--- config.mk ---
export PLATFORM = ihp-sg13g2
export DESIGN_NAME = cache_ctrl_wb_dm
export DESIGN_NICKNAME = d
export VERILOG_FILES = /design/src/rtl/cache_ctrl_wb_dm.sv
export SDC_FILE = /design/constraint.sdc
export NUM_CORES = 1
export LEC_CHECK = 0
export BUFFER_PORTS_ARGS = -buffer_cell sg13g2_buf_2
export CORE_ASPECT_RATIO = 0.7
export CORE_UTILIZATION = 55
export DETAILED_ROUTE_END_ITERATION = 8
export GPL_ROUTABILITY_DRIVEN = 0
export PLACE_DENSITY = 0.78
export SYNTH_ARGS = -nofsm -noshare
export SYNTH_HDL_FRONTEND = slang
export SYNTH_SLANG_ARGS = --single-unit
--- constraint.sdc ---
create_clock -name clk -period 1.8 [get_ports clk]
set_input_delay 0.36 -clock clk [delete_from_list [all_inputs] [get_ports clk]]
set_output_delay 0.36 -clock clk [all_outputs]
set_load 0.01 [all_outputs]
--- src/rtl/cache_ctrl_wb_dm.sv ---
// Write-back, direct-mapped cache controller: owns tag/valid/dirty state and line
// storage, serves one CPU word request at a time over a word-serial memory port.
module cache_ctrl_wb_dm #(
  parameter int unsigned ADDR_W = 10,
  parameter int unsigned DATA_W = 32,
  parameter int unsigned LINES  = 4,
  parameter int unsigned WORDS  = 4
) (
  input  logic              clk,
  input  logic              reset,
  input  logic              cpu_req,
  input  logic              cpu_we,
  input  logic [ADDR_W-1:0] cpu_addr,
  input  logic [DATA_W-1:0] cpu_wdata,
  output logic              cpu_ready,
  output logic              cpu_hit,
  output logic [DATA_W-1:0] cpu_rdata,
  output logic              mem_req,
  output logic              mem_we,
  output logic [ADDR_W-1:0] mem_addr,
  output logic [DATA_W-1:0] mem_wdata,
  input  logic [DATA_W-1:0] mem_rdata,
  input  logic              mem_ack
);

  localparam int unsigned OFF_W = $clog2(WORDS);
  localparam int unsigned IDX_W = $clog2(LINES);
  localparam int unsigned TAG_W = ADDR_W - IDX_W - OFF_W - 2;
  localparam logic [OFF_W-1:0] LAST_BEAT = OFF_W'(WORDS - 1);

  typedef enum logic [2:0] {
    IDLE,
    COMPARE,
    WRITEBACK,
    ALLOCATE,
    DONE
  } ctrlState;

  ctrlState state, stateNext;

  logic              reqWe;
  logic [ADDR_W-1:0] reqAddr;
  logic [DATA_W-1:0] reqWdata;
  logic              missFlag;
  logic [OFF_W-1:0]  beat, beatNext;

  logic [LINES-1:0]  validBits;
  logic [LINES-1:0]  dirtyBits;
  logic [TAG_W-1:0]  tagArr   [LINES];
  logic [DATA_W-1:0] lineData [LINES][WORDS];

  logic [IDX_W-1:0]  reqIdx;
  logic [OFF_W-1:0]  reqOff;
  logic [TAG_W-1:0]  reqTag;
  logic              lineHit;
  logic              lastAck;
  logic              unusedReqBits;

  assign reqIdx        = reqAddr[OFF_W+2 +: IDX_W];
  assign reqOff        = reqAddr[2 +: OFF_W];
  assign reqTag        = reqAddr[ADDR_W-1 -: TAG_W];
  assign lineHit       = validBits[reqIdx] && (tagArr[reqIdx] == reqTag);
  assign lastAck       = mem_ack && (beat == LAST_BEAT);
  assign unusedReqBits = ^reqAddr[1:0];

  // State register
  always_ff @(posedge clk) begin
    if (reset) state <= IDLE;
    else       state <= stateNext;
  end

  // Next-state and beat sequencing
  always_comb begin
    stateNext = state;
    beatNext  = beat;
    case (state)
      IDLE: begin
        if (cpu_req) stateNext = COMPARE;
      end
      COMPARE: begin
        if (lineHit) begin
          stateNext = DONE;
        end else begin
          beatNext  = '0;
          stateNext = (validBits[reqIdx] && dirtyBits[reqIdx]) ? WRITEBACK : ALLOCATE;
        end
      end
      WRITEBACK: begin
        if (mem_ack) begin
          beatNext = beat + OFF_W'(1);
          if (beat == LAST_BEAT) stateNext = ALLOCATE;
        end
      end
      ALLOCATE: begin
        if (mem_ack) begin
          beatNext = beat + OFF_W'(1);
          if (beat == LAST_BEAT) stateNext = COMPARE;
        end
      end
      DONE:    stateNext = IDLE;
      default: stateNext = IDLE;
    endcase
  end

  // Request registers, line status bits and registered outputs
  always_ff @(posedge clk) begin
    if (reset) begin
      reqWe     <= 1'b0;
      reqAddr   <= '0;
      reqWdata  <= '0;
      missFlag  <= 1'b0;
      beat      <= '0;
      validBits <= '0;
      dirtyBits <= '0;
      cpu_ready <= 1'b0;
      cpu_hit   <= 1'b0;
      cpu_rdata <= '0;
      mem_req   <= 1'b0;
      mem_we    <= 1'b0;
      mem_addr  <= '0;
      mem_wdata <= '0;
    end else begin
      beat <= beatNext;
      case (state)
        IDLE: begin
          if (cpu_req) begin
            reqWe    <= cpu_we;
            reqAddr  <= cpu_addr;
            reqWdata <= cpu_wdata;
            missFlag <= 1'b0;
          end
        end
        COMPARE: begin
          if (lineHit) begin
            if (reqWe) dirtyBits[reqIdx] <= 1'b1;
            else       cpu_rdata <= lineData[reqIdx][reqOff];
            cpu_hit <= !missFlag;
          end else begin
            missFlag <= 1'b1;
          end
        end
        WRITEBACK: begin
          if (lastAck) dirtyBits[reqIdx] <= 1'b0;
        end
        ALLOCATE: begin
          if (lastAck) begin
            validBits[reqIdx] <= 1'b1;
            dirtyBits[reqIdx] <= 1'b0;
          end
        end
        default: ;
      endcase

      // Memory beat fields follow the upcoming state/beat so they move only on ack or state change
      cpu_ready <= (stateNext == DONE);
      mem_req   <= (stateNext == WRITEBACK) || (stateNext == ALLOCATE);
      mem_we    <= (stateNext == WRITEBACK);
      if (stateNext == WRITEBACK) begin
        mem_addr  <= {tagArr[reqIdx], reqIdx, beatNext, 2'b00};
        mem_wdata <= lineData[reqIdx][beatNext];
      end else if (stateNext == ALLOCATE) begin
        mem_addr  <= {reqTag, reqIdx, beatNext, 2'b00};
      end
    end
  end

  // Tag and data arrays carry no reset; validity alone qualifies their contents
  always_ff @(posedge clk) begin
    if (!reset) begin
      if (state == COMPARE && lineHit && reqWe)
        lineData[reqIdx][reqOff] <= reqWdata;
      if (state == ALLOCATE && mem_ack) begin
        lineData[reqIdx][beat] <= mem_rdata;
        if (beat == LAST_BEAT) tagArr[reqIdx] <= reqTag;
      end
    end
  end

endmodule

Word-level counts from Yosys, hierarchy flattened
Memories as Yosys holds them, arrays and structs flattened. A register that Yosys moved wholly into a read port is not among the register bits.
Index checks and enable logic that the tools add are counted.
{ "totals": {"register_bits": 133, "mem_bits_rw": 528, "in_bits": 79, "output_inout_bits": 78, "word_cells": 374, "mem_count": 2} }
{ "classes": {"add_sub_neg": 1, "order_cmp": 7, "eq_ne": 13, "muxes": 178, "bitwise_logic": 136, "n_reduce_logical": 22} }
{ "mem_list": {"columns": ["memory", "depth", "width", "read_ports", "rd_clocked_by_memory_dff", "wr", "line", "rtl"], "rows": [
  ["lineData", 4, 128, 1, 1, 1, "50", "logic [DATA_W-1:0] lineData [LINES][WORDS];"],
  ["tagArr", 4, 4, 1, 1, 1, "49", "logic [TAG_W-1:0] tagArr [LINES];"]
]} }
{ "ops": {"columns": ["cell", "n"], "rows": [
  ["$mux 128", 2],
  ["$mux 32", 6],
  ["$mux 1", 142],
  ["$bmux 32 s2", 2],
  ["$demux 32 s2", 2],
  ["$or 1x1->1", 128],
  ["$mux 10", 2],
  ["$mux 3", 6],
  ["$eq 3x2->1 const B", 4],
  ["$mux 2", 6],
  ["$mux 4", 3],
  ["$pmux 3 s4", 1],
  ["$ge 3x3->1 const B", 3],
  ["$logic_and 1x1->1", 9],
  ["$not 2->3", 3],
  ["$ne 2x2->1 const B", 4],
  ["$or 4x4->4", 2],
  ["$pmux 4 s2", 1],
  ["$lt 3x1->1 const B", 2],
  ["$reduce_and 2->1", 3],
  ["$reduce_and 3->1", 2],
  ["$reduce_bool 2->1", 3],
  ["$and 4x4->4", 1],
  ["$bmux 1 s2", 2],
  ["other kinds (18)", 18]
]} }

Logic depth before layout (Yosys ltp)
Gate-level depths: netlist of run 1.
{ "logic_depth": {"ltp_word": 9, "mapped_depth": 13, "depth_no_buf": 7} }

Worst setup path after synthesis of run 1
OpenSTA, ideal clock, no wires.
{ "synth_timing": {"kind": "flip-flop to flip-flop", "startpoint": "register with a tool-made name", "endpoint": "memory lineData[3][100] in the netlist's numbering", "setup_time_ns": 0.118, "t_arrival_ns": 1.695, "required_time_ns": 1.682, "slack_ns": -0.013, "stages_incl_launch_ff": 13, "path_buffers": 5, "cell_sequence": "dfrbpq_1 > buf_16 > mux4_1 > xor2_1 > nor3_2 > and4_1 > buf_8 > and4_1 > buf_8 > o21ai_1 > buf_8 > buf_16 > mux2_1"} }
{ "synth_rtl": {"columns": ["item", "line"], "rows": [
  ["end, declared", "50"]
]} }

==> impl_metrics.yaml, run 1 <==
outcome:
  status: "finished, violations left"
  violations: "fanout limit, setup timing"
detailed_routing:
  drt_pass1_iterations: 7
  post-route-drc-count: 0
  num_vias: 20800
  postRouteAntennaNets: 0
  vias_per_cell: 6.35
  drtIter0Drc: 970
  wire_per_inst_um: 38.6
  drt-total-wl_um: 126000
power_and_ir_drop:
  power_density_nw_per_um2: 492
  power_frac_comb_pct: 7.0
  power_frac_seq_pct: 55.4
  p_clk_share_pct: 37.6
  p_leak_nw: 2700
  ir_worst_vdd_mv: 9.51
  switching_share_pct: 16.0
  p_switching_mw: 5.85
  intPower_mw: 30.7
worst_setup_path:
  max_stage_delay_ns: 0.24
  cp.arrival_ns: 2.21
  crit_fanout: 8
  crit_chain: "buf_8, mux4_1, xor2_1, buf_1, nor2_2, and4_2, nand4_1, buf_4, a21oi_2, buf_8, buf_8, mux2_1"
  cp.required_ns: 2.02
  cp_common_cell: "buf_8"
  slowest_stage: "mux4_1"
  cp-start-kind: "register"
  path_class: "reg -> reg"
  cp-end-kind: "register"
clock_network:
  clk_pin_slew_ns: 0.03
  cts_buffer_depth: 3
  insertion_delay_ns: 0.34
  h-tree-depth: 4
  cts_root_buf: "buf_16"
  cts_made_buffers: 100
  cts_tree: "done"
  cts.sink_count: 659
run:
  cap_violations: 0
finish:
  regArea_um2: 32300
  post-route-cell-area_um2: 74300
  area_delta_synth_final_pct: 25.4
  multi_input_area_um2: 23200
  final_nets: 3335
  drive_gt1_share_pct: 16.5
  diodes: 0
  fillers: 4140
synth:
  yosysSeqAreaShare_pct: 54.5
  synth_top_area_share_pct: 54.5
  synth.distinct_cells: 36
  netlist_top_cells_area: "dfrbpq_1 54%, mux2_1 20%, mux4_1 13%, buf_16 2.4%, nand2_1 1.9%"
  yosys.area.top_type: "dfrbpq_1"
  synth_flop_cell: "dfrbpq_1"
  yosysWarnings: 1
  yosysMostFrequentCell: "dfrbpq_1"
  ys_seq_elements: 659
  synth_area_um2: 59300
  synth_area_per_cell_um2: 26.8
  synthTopCellsByCount: "659 x dfrbpq_1, 658 x mux2_1, 198 x mux4_1"
  synthCells: 2212
place:
  placed_cell_area_um2: 66300
  io_buffers: 152
  place.detailed.hpwl_um: 92800
floorplanning:
  die_w_um: 427
  dieHeight_um: 310
  taps: 0
  core-area_um2: 107000
  initial_core_util_pct: 55.6
  num_rows: 72
  ios: 157
  die_area_um2: 132000
sta:
  fin_crit_sh_pct: 111
  worst_slew_pin_slew_ns: 0.357
  clock-skew-final_ns: 0.0117
  setup_ws_ns: -0.196
  hold_slack_ns: 0.191
  slew_headroom_pct: 85.8
  hold_viol: 0
  max_freq_mhz: 501
  drv_slew: 0
  fin_crit_ns: 2.00
  fin_setup_tns_ns: -67.67
  grt_setup_unrepaired: "true"
  setup-violations-final: 580
  drv_fanout: 1
global_route:
  grt_overflow: 0
  grt_max_degree: 17
  grt_pass1_wl_um: 183000
  grt_usage_pct: 12.0
  antenna_found_initial: 0
  grt_pass1_vias: 22000
worst_hold_path:
  worstHoldPathType: "in -> reg"
  hp-start: "cpu_wdata[16]"
stage by stage:
stage,instances,power (mW),utilization (%),setup slack [ns]
after floorplan,2871,22.1,-,0.00976
after global placement,3105,22.7,62.2,-0.242
after detailed placement,3105,22.8,62.2,-0.249
after CTS,3259,36.4,69.0,-0.146
after global routing,3268,37.3,69.7,-0.289
final,3268,36.6,69.7,-0.196
cells in the final DEF (no fill, tap or decap), types with 34 or more instances in the layout:
cell      synthesis  final
inv_1            38     38
dfrbpq_1        659    659
buf_2            21    217
nand2_1         157    157
a21oi_1          84     84
mux4_1          198    198
buf_1           134    109
o21ai_1          47     47
nand3_1          34     34
buf_16           31    191
buf_8            36     82
tiehi             1    659
mux2_1          658    658
layout make-up:
cell class / instances / share of cell area (%)
Inverter: 39 / 0.288
Timing Repair Buffer: 513 / 11.6
Tie cell: 661 / 6.46
Clock buffer: 114 / 6.96
Sequential cell: 659 / 43.4
Multi-Input combinational cell: 1282 / 31.3
sequential cells by signal, indices dropped and copies added, names as in the netlist, named ones only:
signal     count
mem_addr       8
lineData     512
missFlag       1
reqWdata      32
reqWe          1
cpu_hit        1
tagArr        16
mem_we         1
state          2
cpu_ready      1
reqAddr        8
dirtyBits      4
validBits      4
beat           2
mem_wdata     32
cpu_rdata     32
path summary, 6_finish.rpt:
kind                         end  slack [ns]  depth (start not counted)
setup / recovery  lineData[3][2]       -0.20                         12
hold / removal      reqWdata[16]        0.19                          3
setup reg to reg  lineData[3][2]       -0.20                         12
hold reg to reg     validBits[0]        0.29                          2
critical path: cells and delay by family (launching register included):
family	cells	cell delay (ns)
compound gates	1	0.11
xor+xnor	1	0.13
buf+inv	5	0.60
flops	1	0.19
mux	2	0.41
simple gates	3	0.43
cells by family after synthesis:
group | after synthesis | share of synthesized area, %
mux | 856 | 32.9
flops | 659 | 54.5
simple gates | 273 | 3.75
buf+inv | 269 | 6.33
compound gates | 148 | 2.41
xor+xnor | 5 | 0.122
other cells | 2 | 0.0245
power by group through the flow:
stage / logic (mW) / registers [mW] / clock network (mW)
after floorplan: 1.80 / 20.3 / 0
after global routing: 2.72 / 20.3 / 14.3
final: 2.57 / 20.3 / 13.7
after CTS: 2.45 / 20.3 / 13.7
after global placement: 2.29 / 20.4 / 0
after detailed placement: 2.33 / 20.4 / 0
layer usage:
metal	track usage [%]	wire length, um	vias up
Metal3	19.9	56600	462
Metal4	0.154	3070	9
Metal2	28.6	66400	10000
Metal1	-	-	10300
Metal5	0	102	-
what timing repair did:
action / in CTS / in global routing
setup buffers: 41 / 23
hold buffers: 0 / 0
pin swaps: 21 / 30
resized for setup: 167 / 77
endpoints found under the setup margin: 568 / 583
No activity file was read; power rests on OpenSTA's default activity.
==> inputs of run 2 (changes only) <==
==> constraint.sdc (replaced) <==
create_clock -name clk -period 1.8 [get_ports clk]
set_input_delay 0 -clock clk [delete_from_list [all_inputs] [get_ports clk]]
set_output_delay 0 -clock clk [all_outputs]
set_load 0.01 [all_outputs]
==> impl_metrics.yaml, run 2 (same netlist as run 1, synthesis figures left out) <==
power_and_ir_drop:
  p_leak_nw: 2650
  power_density_nw_per_um2: 487
  power_mw: 36.6
  ir_worst_vdd_mv: 9.13
detailed_routing:
  drt_pass1_iterations: 5
  metal3_length_um: 58000
  post-route-drc-count: 0
  drt-metal2-wl_um: 65000
  drt-total-wl_um: 126000
  vias_per_cell: 6.25
  num_vias: 20800
  wire_per_inst_um: 37.9
  dr.max_layer_used: "Metal5"
  postRouteAntennaNets: 0
  wl_metal4_um: 3160
  drtIter0Drc: 1167
place:
  dp.cells: 3101
  place.detailed.hpwl_um: 93600
  io_buffers: 152
finish:
  fillers: 4128
  regMostFlops: "lineData"
  diodes: 0
  drive_gt1_share_pct: 16.0
  largest_register_ff_count: 512
  regArea_um2: 32300
  final_cells: 3333
  final_common_cell: "tiehi"
  final_nets: 3400
  layout_common_cells: "659 x tiehi, 658 x mux2_1, 657 x dfrbpq_1, 213 x buf_2, 198 x mux4_1"
  area_delta_synth_final_pct: 26.9
  multi_input_area_um2: 23300
worst_hold_path:
  worstHoldPathType: "in -> reg"
  whs_path_depth: 3
  hold_path_end: "lineData[3][54]"
  hp-start: "mem_rdata[22]"
clock_network:
  cts_buffer_depth: 3
  cts_tree: "done"
  h-tree-depth: 4
  cts_made_buffers: 100
  clk_pin_slew_ns: 0.02
  insertion_delay_ns: 0.34
  cts_root_buf: "buf_16"
  cts.sink_count: 659
floorplanning:
  core-area_um2: 107000
  dieHeight_um: 310
  die_area_um2: 132000
  taps: 0
  ios: 157
  num_rows: 72
  die_w_um: 427
  initial_core_util_pct: 55.6
sta:
  drv_slew: 0
  drv_fanout: 1
  fin_crit_ns: 2.04
  hold_viol: 0
  grt_setup_unrepaired: "true"
  slew_headroom_pct: 85.4
  setup-violations-final: 575
  fin_crit_sh_pct: 113
  clock-skew-final_ns: 0.00773
  max_freq_mhz: 490
  setup_ws_ns: -0.241
  worst_slew_pin_slew_ns: 0.366
worst_setup_path:
  cp_common_cell: "buf_8"
  cp-end-kind: "register"
  crit_fanout: 7
  cp.required_ns: 2.01
  rr_worst_depth: 12
  cp.arrival_ns: 2.25
  slowest_stage: "mux4_1"
  r2r_slack_ns: -0.24
  crit_chain: "buf_8, mux4_1, xor2_1, nor3_2, and4_2, nand4_1, buf_4, a21oi_2, buf_1, buf_2, buf_8, mux2_1"
  path_class: "reg -> reg"
  cp-start-kind: "register"
  max_stage_delay_ns: 0.24
  r2r-end: "lineData[3][38]"
global_route:
  grt_usage_pct: 12.1
  antenna_found_initial: 0
  grt_max_degree: 17
  grt_pass1_vias: 22600
  grt_overflow: 0
  grt_pass1_wl_um: 184000
outcome:
  status: "finished, violations left"
  violations: "fanout limit, setup timing"
run:
  cap_violations: 0
==> run 2: cell count changes in the layout (fill, tap and decap cells not counted), moves of 2 or more <==
cell	previous run	this run
buf_8	82	70
nand2_2	0	3
nand2_1	157	154
buf_4	28	26
a21oi_1	84	82
dfrbpq_1	659	657
buf_2	217	213
dfrbpq_2	0	2
buf_1	109	126
dlygate4sd3_1	0	65
a21oi_2	12	14
==> run 2: critical path, delay by kind of cell, from the launching register on <==
family                 cells  cell delay, ns
AO/OA/AOI/OAI              1            0.11
XOR/XNOR                   1            0.12
buffers and inverters      5            0.52
flip-flops                 1            0.18
multiplexers               2            0.40
AND/OR/NAND/NOR            3            0.57
==> run 2: worst max-delay path by stage <==
stage,startpoint,end,slack (ns),cells after the start
3_3_place_gp,register,mem_wdata[25],-0.26,8
6_report,register,lineData[3][38],-0.24,12
4_1_cts,register,lineData[1][55],-0.21,11
2_1_floorplan,register,lineData[3][100],0.01,12
5_1_grt,register,lineData[1][54],-0.34,11
3_5_place_dp,register,mem_wdata[25],-0.30,8
==> run 2: final cells by class <==
cell class              instances  share of cell area, %
repair buffers                578                   12.6
tie cells                     661                   6.38
flip-flops and latches        659                   42.9
clock buffers                 114                   6.87
multi-input cells            1282                   30.9
inverters                      39                  0.285
==> run 2: through the flow <==
stage	setup WS, ns	instance area, um2	hold WS, ns	util, %	setup TNS [ns]
6_report	-0.241	75200	0.0521	70.6	-94.77
5_1_grt	-0.337	75200	0.0184	70.6	-139.14
4_1_cts	-0.206	74400	0.00185	69.8	-75.68
3_5_place_dp	-0.304	66400	0.176	62.2	-50.32
3_3_place_gp	-0.257	66400	0.171	62.2	-62.83
2_1_floorplan	0.00976	64000	0.106	-	0
==> run 2: metal layers <==
| metal | global-route usage (%) | vias to the layer above |
|---|---|---|
| Metal1 | - | 10400 |
| Metal2 | 28.0 | 9964 |
| Metal3 | 20.5 | 448 |
| Metal4 | 0.368 | 10 |
| Metal5 | 0.0256 | - |
==> run 2: repair_timing <==
action                                  4_1_cts  5_1_grt
pin swaps                                    10       21
hold buffers                                 65        0
endpoints found under the hold margin       130        0
endpoints found under the setup margin      578      582
gates resized for setup                     158       77
setup buffers                                25       37
gates cloned                                  0        0
==> run 2: report_power, final <==
part	internal (mW)	total [mW]	switching [mW]
Combinational	1.45	2.62	1.17
Clock	9.18	13.7	4.55
Sequential	20.1	20.3	0.134
==> inputs of run 3 (changes only) <==
- CORE_MARGIN: not set -> 35
==> impl_metrics.yaml, run 3 (same netlist as run 1, synthesis figures left out) <==
finish:
  final_common_cell: "tiehi"
  regMostFlops: "lineData"
  fillers: 3833
  diodes: 0
  post-route-cell-area_um2: 76200
  final_nets: 3413
  layout_common_cells: "659 x tiehi, 658 x mux2_1, 658 x dfrbpq_1, 214 x buf_2"
  final_cells: 3346
  largest_register_ff_count: 512
  drive_gt1_share_pct: 18.4
  utilization_pct: 72.4
  area_delta_synth_final_pct: 28.6
global_route:
  grt_pass1_vias: 22500
  grt_max_degree: 17
  antenna_found_initial: 0
  grt_pass1_wl_um: 190000
  grt_overflow: 0
  grt_usage_pct: 10.3
worst_setup_path:
  r2r-end: "lineData[1][108]"
  crit_fanout: 6
  cp.depth: 10
  critPathTopFamily: "simple AND/OR/NAND/NOR gates"
  path_class: "reg -> reg"
  slowest_stage: "and4_2"
  crit_chain: "buf_8, mux4_1, xor2_1, nor3_2, and4_2, and4_1, o21ai_1, buf_4, buf_16, mux2_1"
  cp-start-kind: "register"
  cp-end-kind: "register"
  r2r_slack_ns: -0.16
  critPathBufInv: 3
  cp.arrival_ns: 2.16
  rr_worst_depth: 10
  max_stage_delay_ns: 0.25
  cp.required_ns: 2.01
clock_network:
  cts_tree: "done"
  h-tree-depth: 4
  cts.sink_count: 659
  cts_made_buffers: 100
  cts_root_buf: "buf_16"
  clk_pin_slew_ns: 0.02
  insertion_delay_ns: 0.34
  cts_buffer_depth: 3
outcome:
  status: "finished, violations left"
  violations: "fanout limit, setup timing"
detailed_routing:
  num_vias: 21200
  drtIter0Drc: 1165
  drt-total-wl_um: 133000
  postRouteAntennaNets: 0
  drt_pass1_iterations: 5
  vias_per_cell: 6.35
  post-route-drc-count: 0
  wire_per_inst_um: 39.7
worst_hold_path:
  hold_path_end: "lineData[2][77]"
  worstHoldPathType: "in -> reg"
  whs_path_depth: 3
  hp-start: "mem_rdata[13]"
place:
  io_buffers: 152
  pre_cts_slack_ns: -0.285
  dp.cells: 3103
  placed_cell_area_um2: 66500
  place.detailed.hpwl_um: 97100
sta:
  drv_fanout: 1
  hold_viol: 0
  max_freq_mhz: 511
  slew_headroom_pct: 86.0
  fin_crit_sh_pct: 109
  worst_slew_pin_slew_ns: 0.350
  fin_setup_tns_ns: -51.21
  clock-skew-final_ns: 0.0104
  grt_setup_unrepaired: "true"
  fin_crit_ns: 1.96
  setup_ws_ns: -0.155
  setup-violations-final: 562
  drv_slew: 0
floorplanning:
  die_area_um2: 159000
  dieHeight_um: 345
  taps: 0
  num_rows: 71
  die_w_um: 462
  core-area_um2: 105000
  ios: 157
  initial_core_util_pct: 56.3
power_and_ir_drop:
  p_leak_nw: 2560
  ir_worst_vdd_mv: 8.21
  power_density_nw_per_um2: 481
run:
  cap_violations: 0
[run 3: cell types whose count changed in the layout (fill, tap and decap cells not counted), moves of 2 or more]
cell | before | now
buf_8 | 70 | 94
buf_16 | 192 | 198
a21oi_2 | 14 | 43
buf_4 | 26 | 24
nand2_1 | 154 | 126
buf_1 | 126 | 109
a21oi_1 | 82 | 53
nand2_2 | 3 | 31
[run 3: report_power, final]
part | switching [mW] | internal (mW)
Combinational | 1.19 | 1.42
Clock | 4.57 | 9.18
Sequential | 0.134 | 20.1
[run 3: area by class of cell]
type / count / area, um2 / area share, %
Clock buffer: 114 / 5170 / 6.79
Sequential cell: 659 / 32300 / 42.4
Timing Repair Buffer: 591 / 10200 / 13.4
Inverter: 39 / 214 / 0.281
Tie cell: 661 / 4800 / 6.30
Multi-Input combinational cell: 1282 / 23500 / 30.9
[run 3: worst max-delay path by stage]
stage	endpoint	slack, ns
after CTS	lineData[1][79]	-0.11
after global placement	mem_wdata[4]	-0.26
after detailed placement	mem_wdata[4]	-0.29
after floorplan	lineData[3][100]	0.01
final	lineData[1][108]	-0.16
after global routing	lineData[1][80]	-0.24
[run 3: layer usage]
layer / up-vias / GRT usage [%] / wire length [um] / part of all wire [%]
Metal2: 10300 / 25.0 / 69900 / 53
Metal3: 552 / 16.9 / 58200 / 44
Metal1: 10400 / - / - / -
Metal4: 6 / 0.304 / 4540 / 3.4
Metal5: - / 0 / 58 / 0.044
[run 3: worst register-to-register path: stages, from the launching register on]
cell	delay, ns
dfrbpq_2	0.19
buf_8	0.08
mux4_1	0.24
xor2_1	0.12
nor3_2	0.13
and4_2	0.25
and4_1	0.24
o21ai_1	0.18
buf_4	0.16
buf_16	0.10
mux2_1	0.14
[run 3: repair_timing]
item	4_1_cts	5_1_grt
pin swaps	31	28
endpoints found under the setup margin	561	584
hold buffers	66	0
resized for setup	156	145
endpoints found under the hold margin	153	0
setup buffers	37	32
[run 3: metrics by stage]
stage	power (mW)	hold WS [ns]
finish	36.6	0.0586
global route	37.3	0.0103
floorplan	22.1	0.106
detailed placement	22.8	0.177
CTS	36.5	0.00114
global placement	22.7	0.172
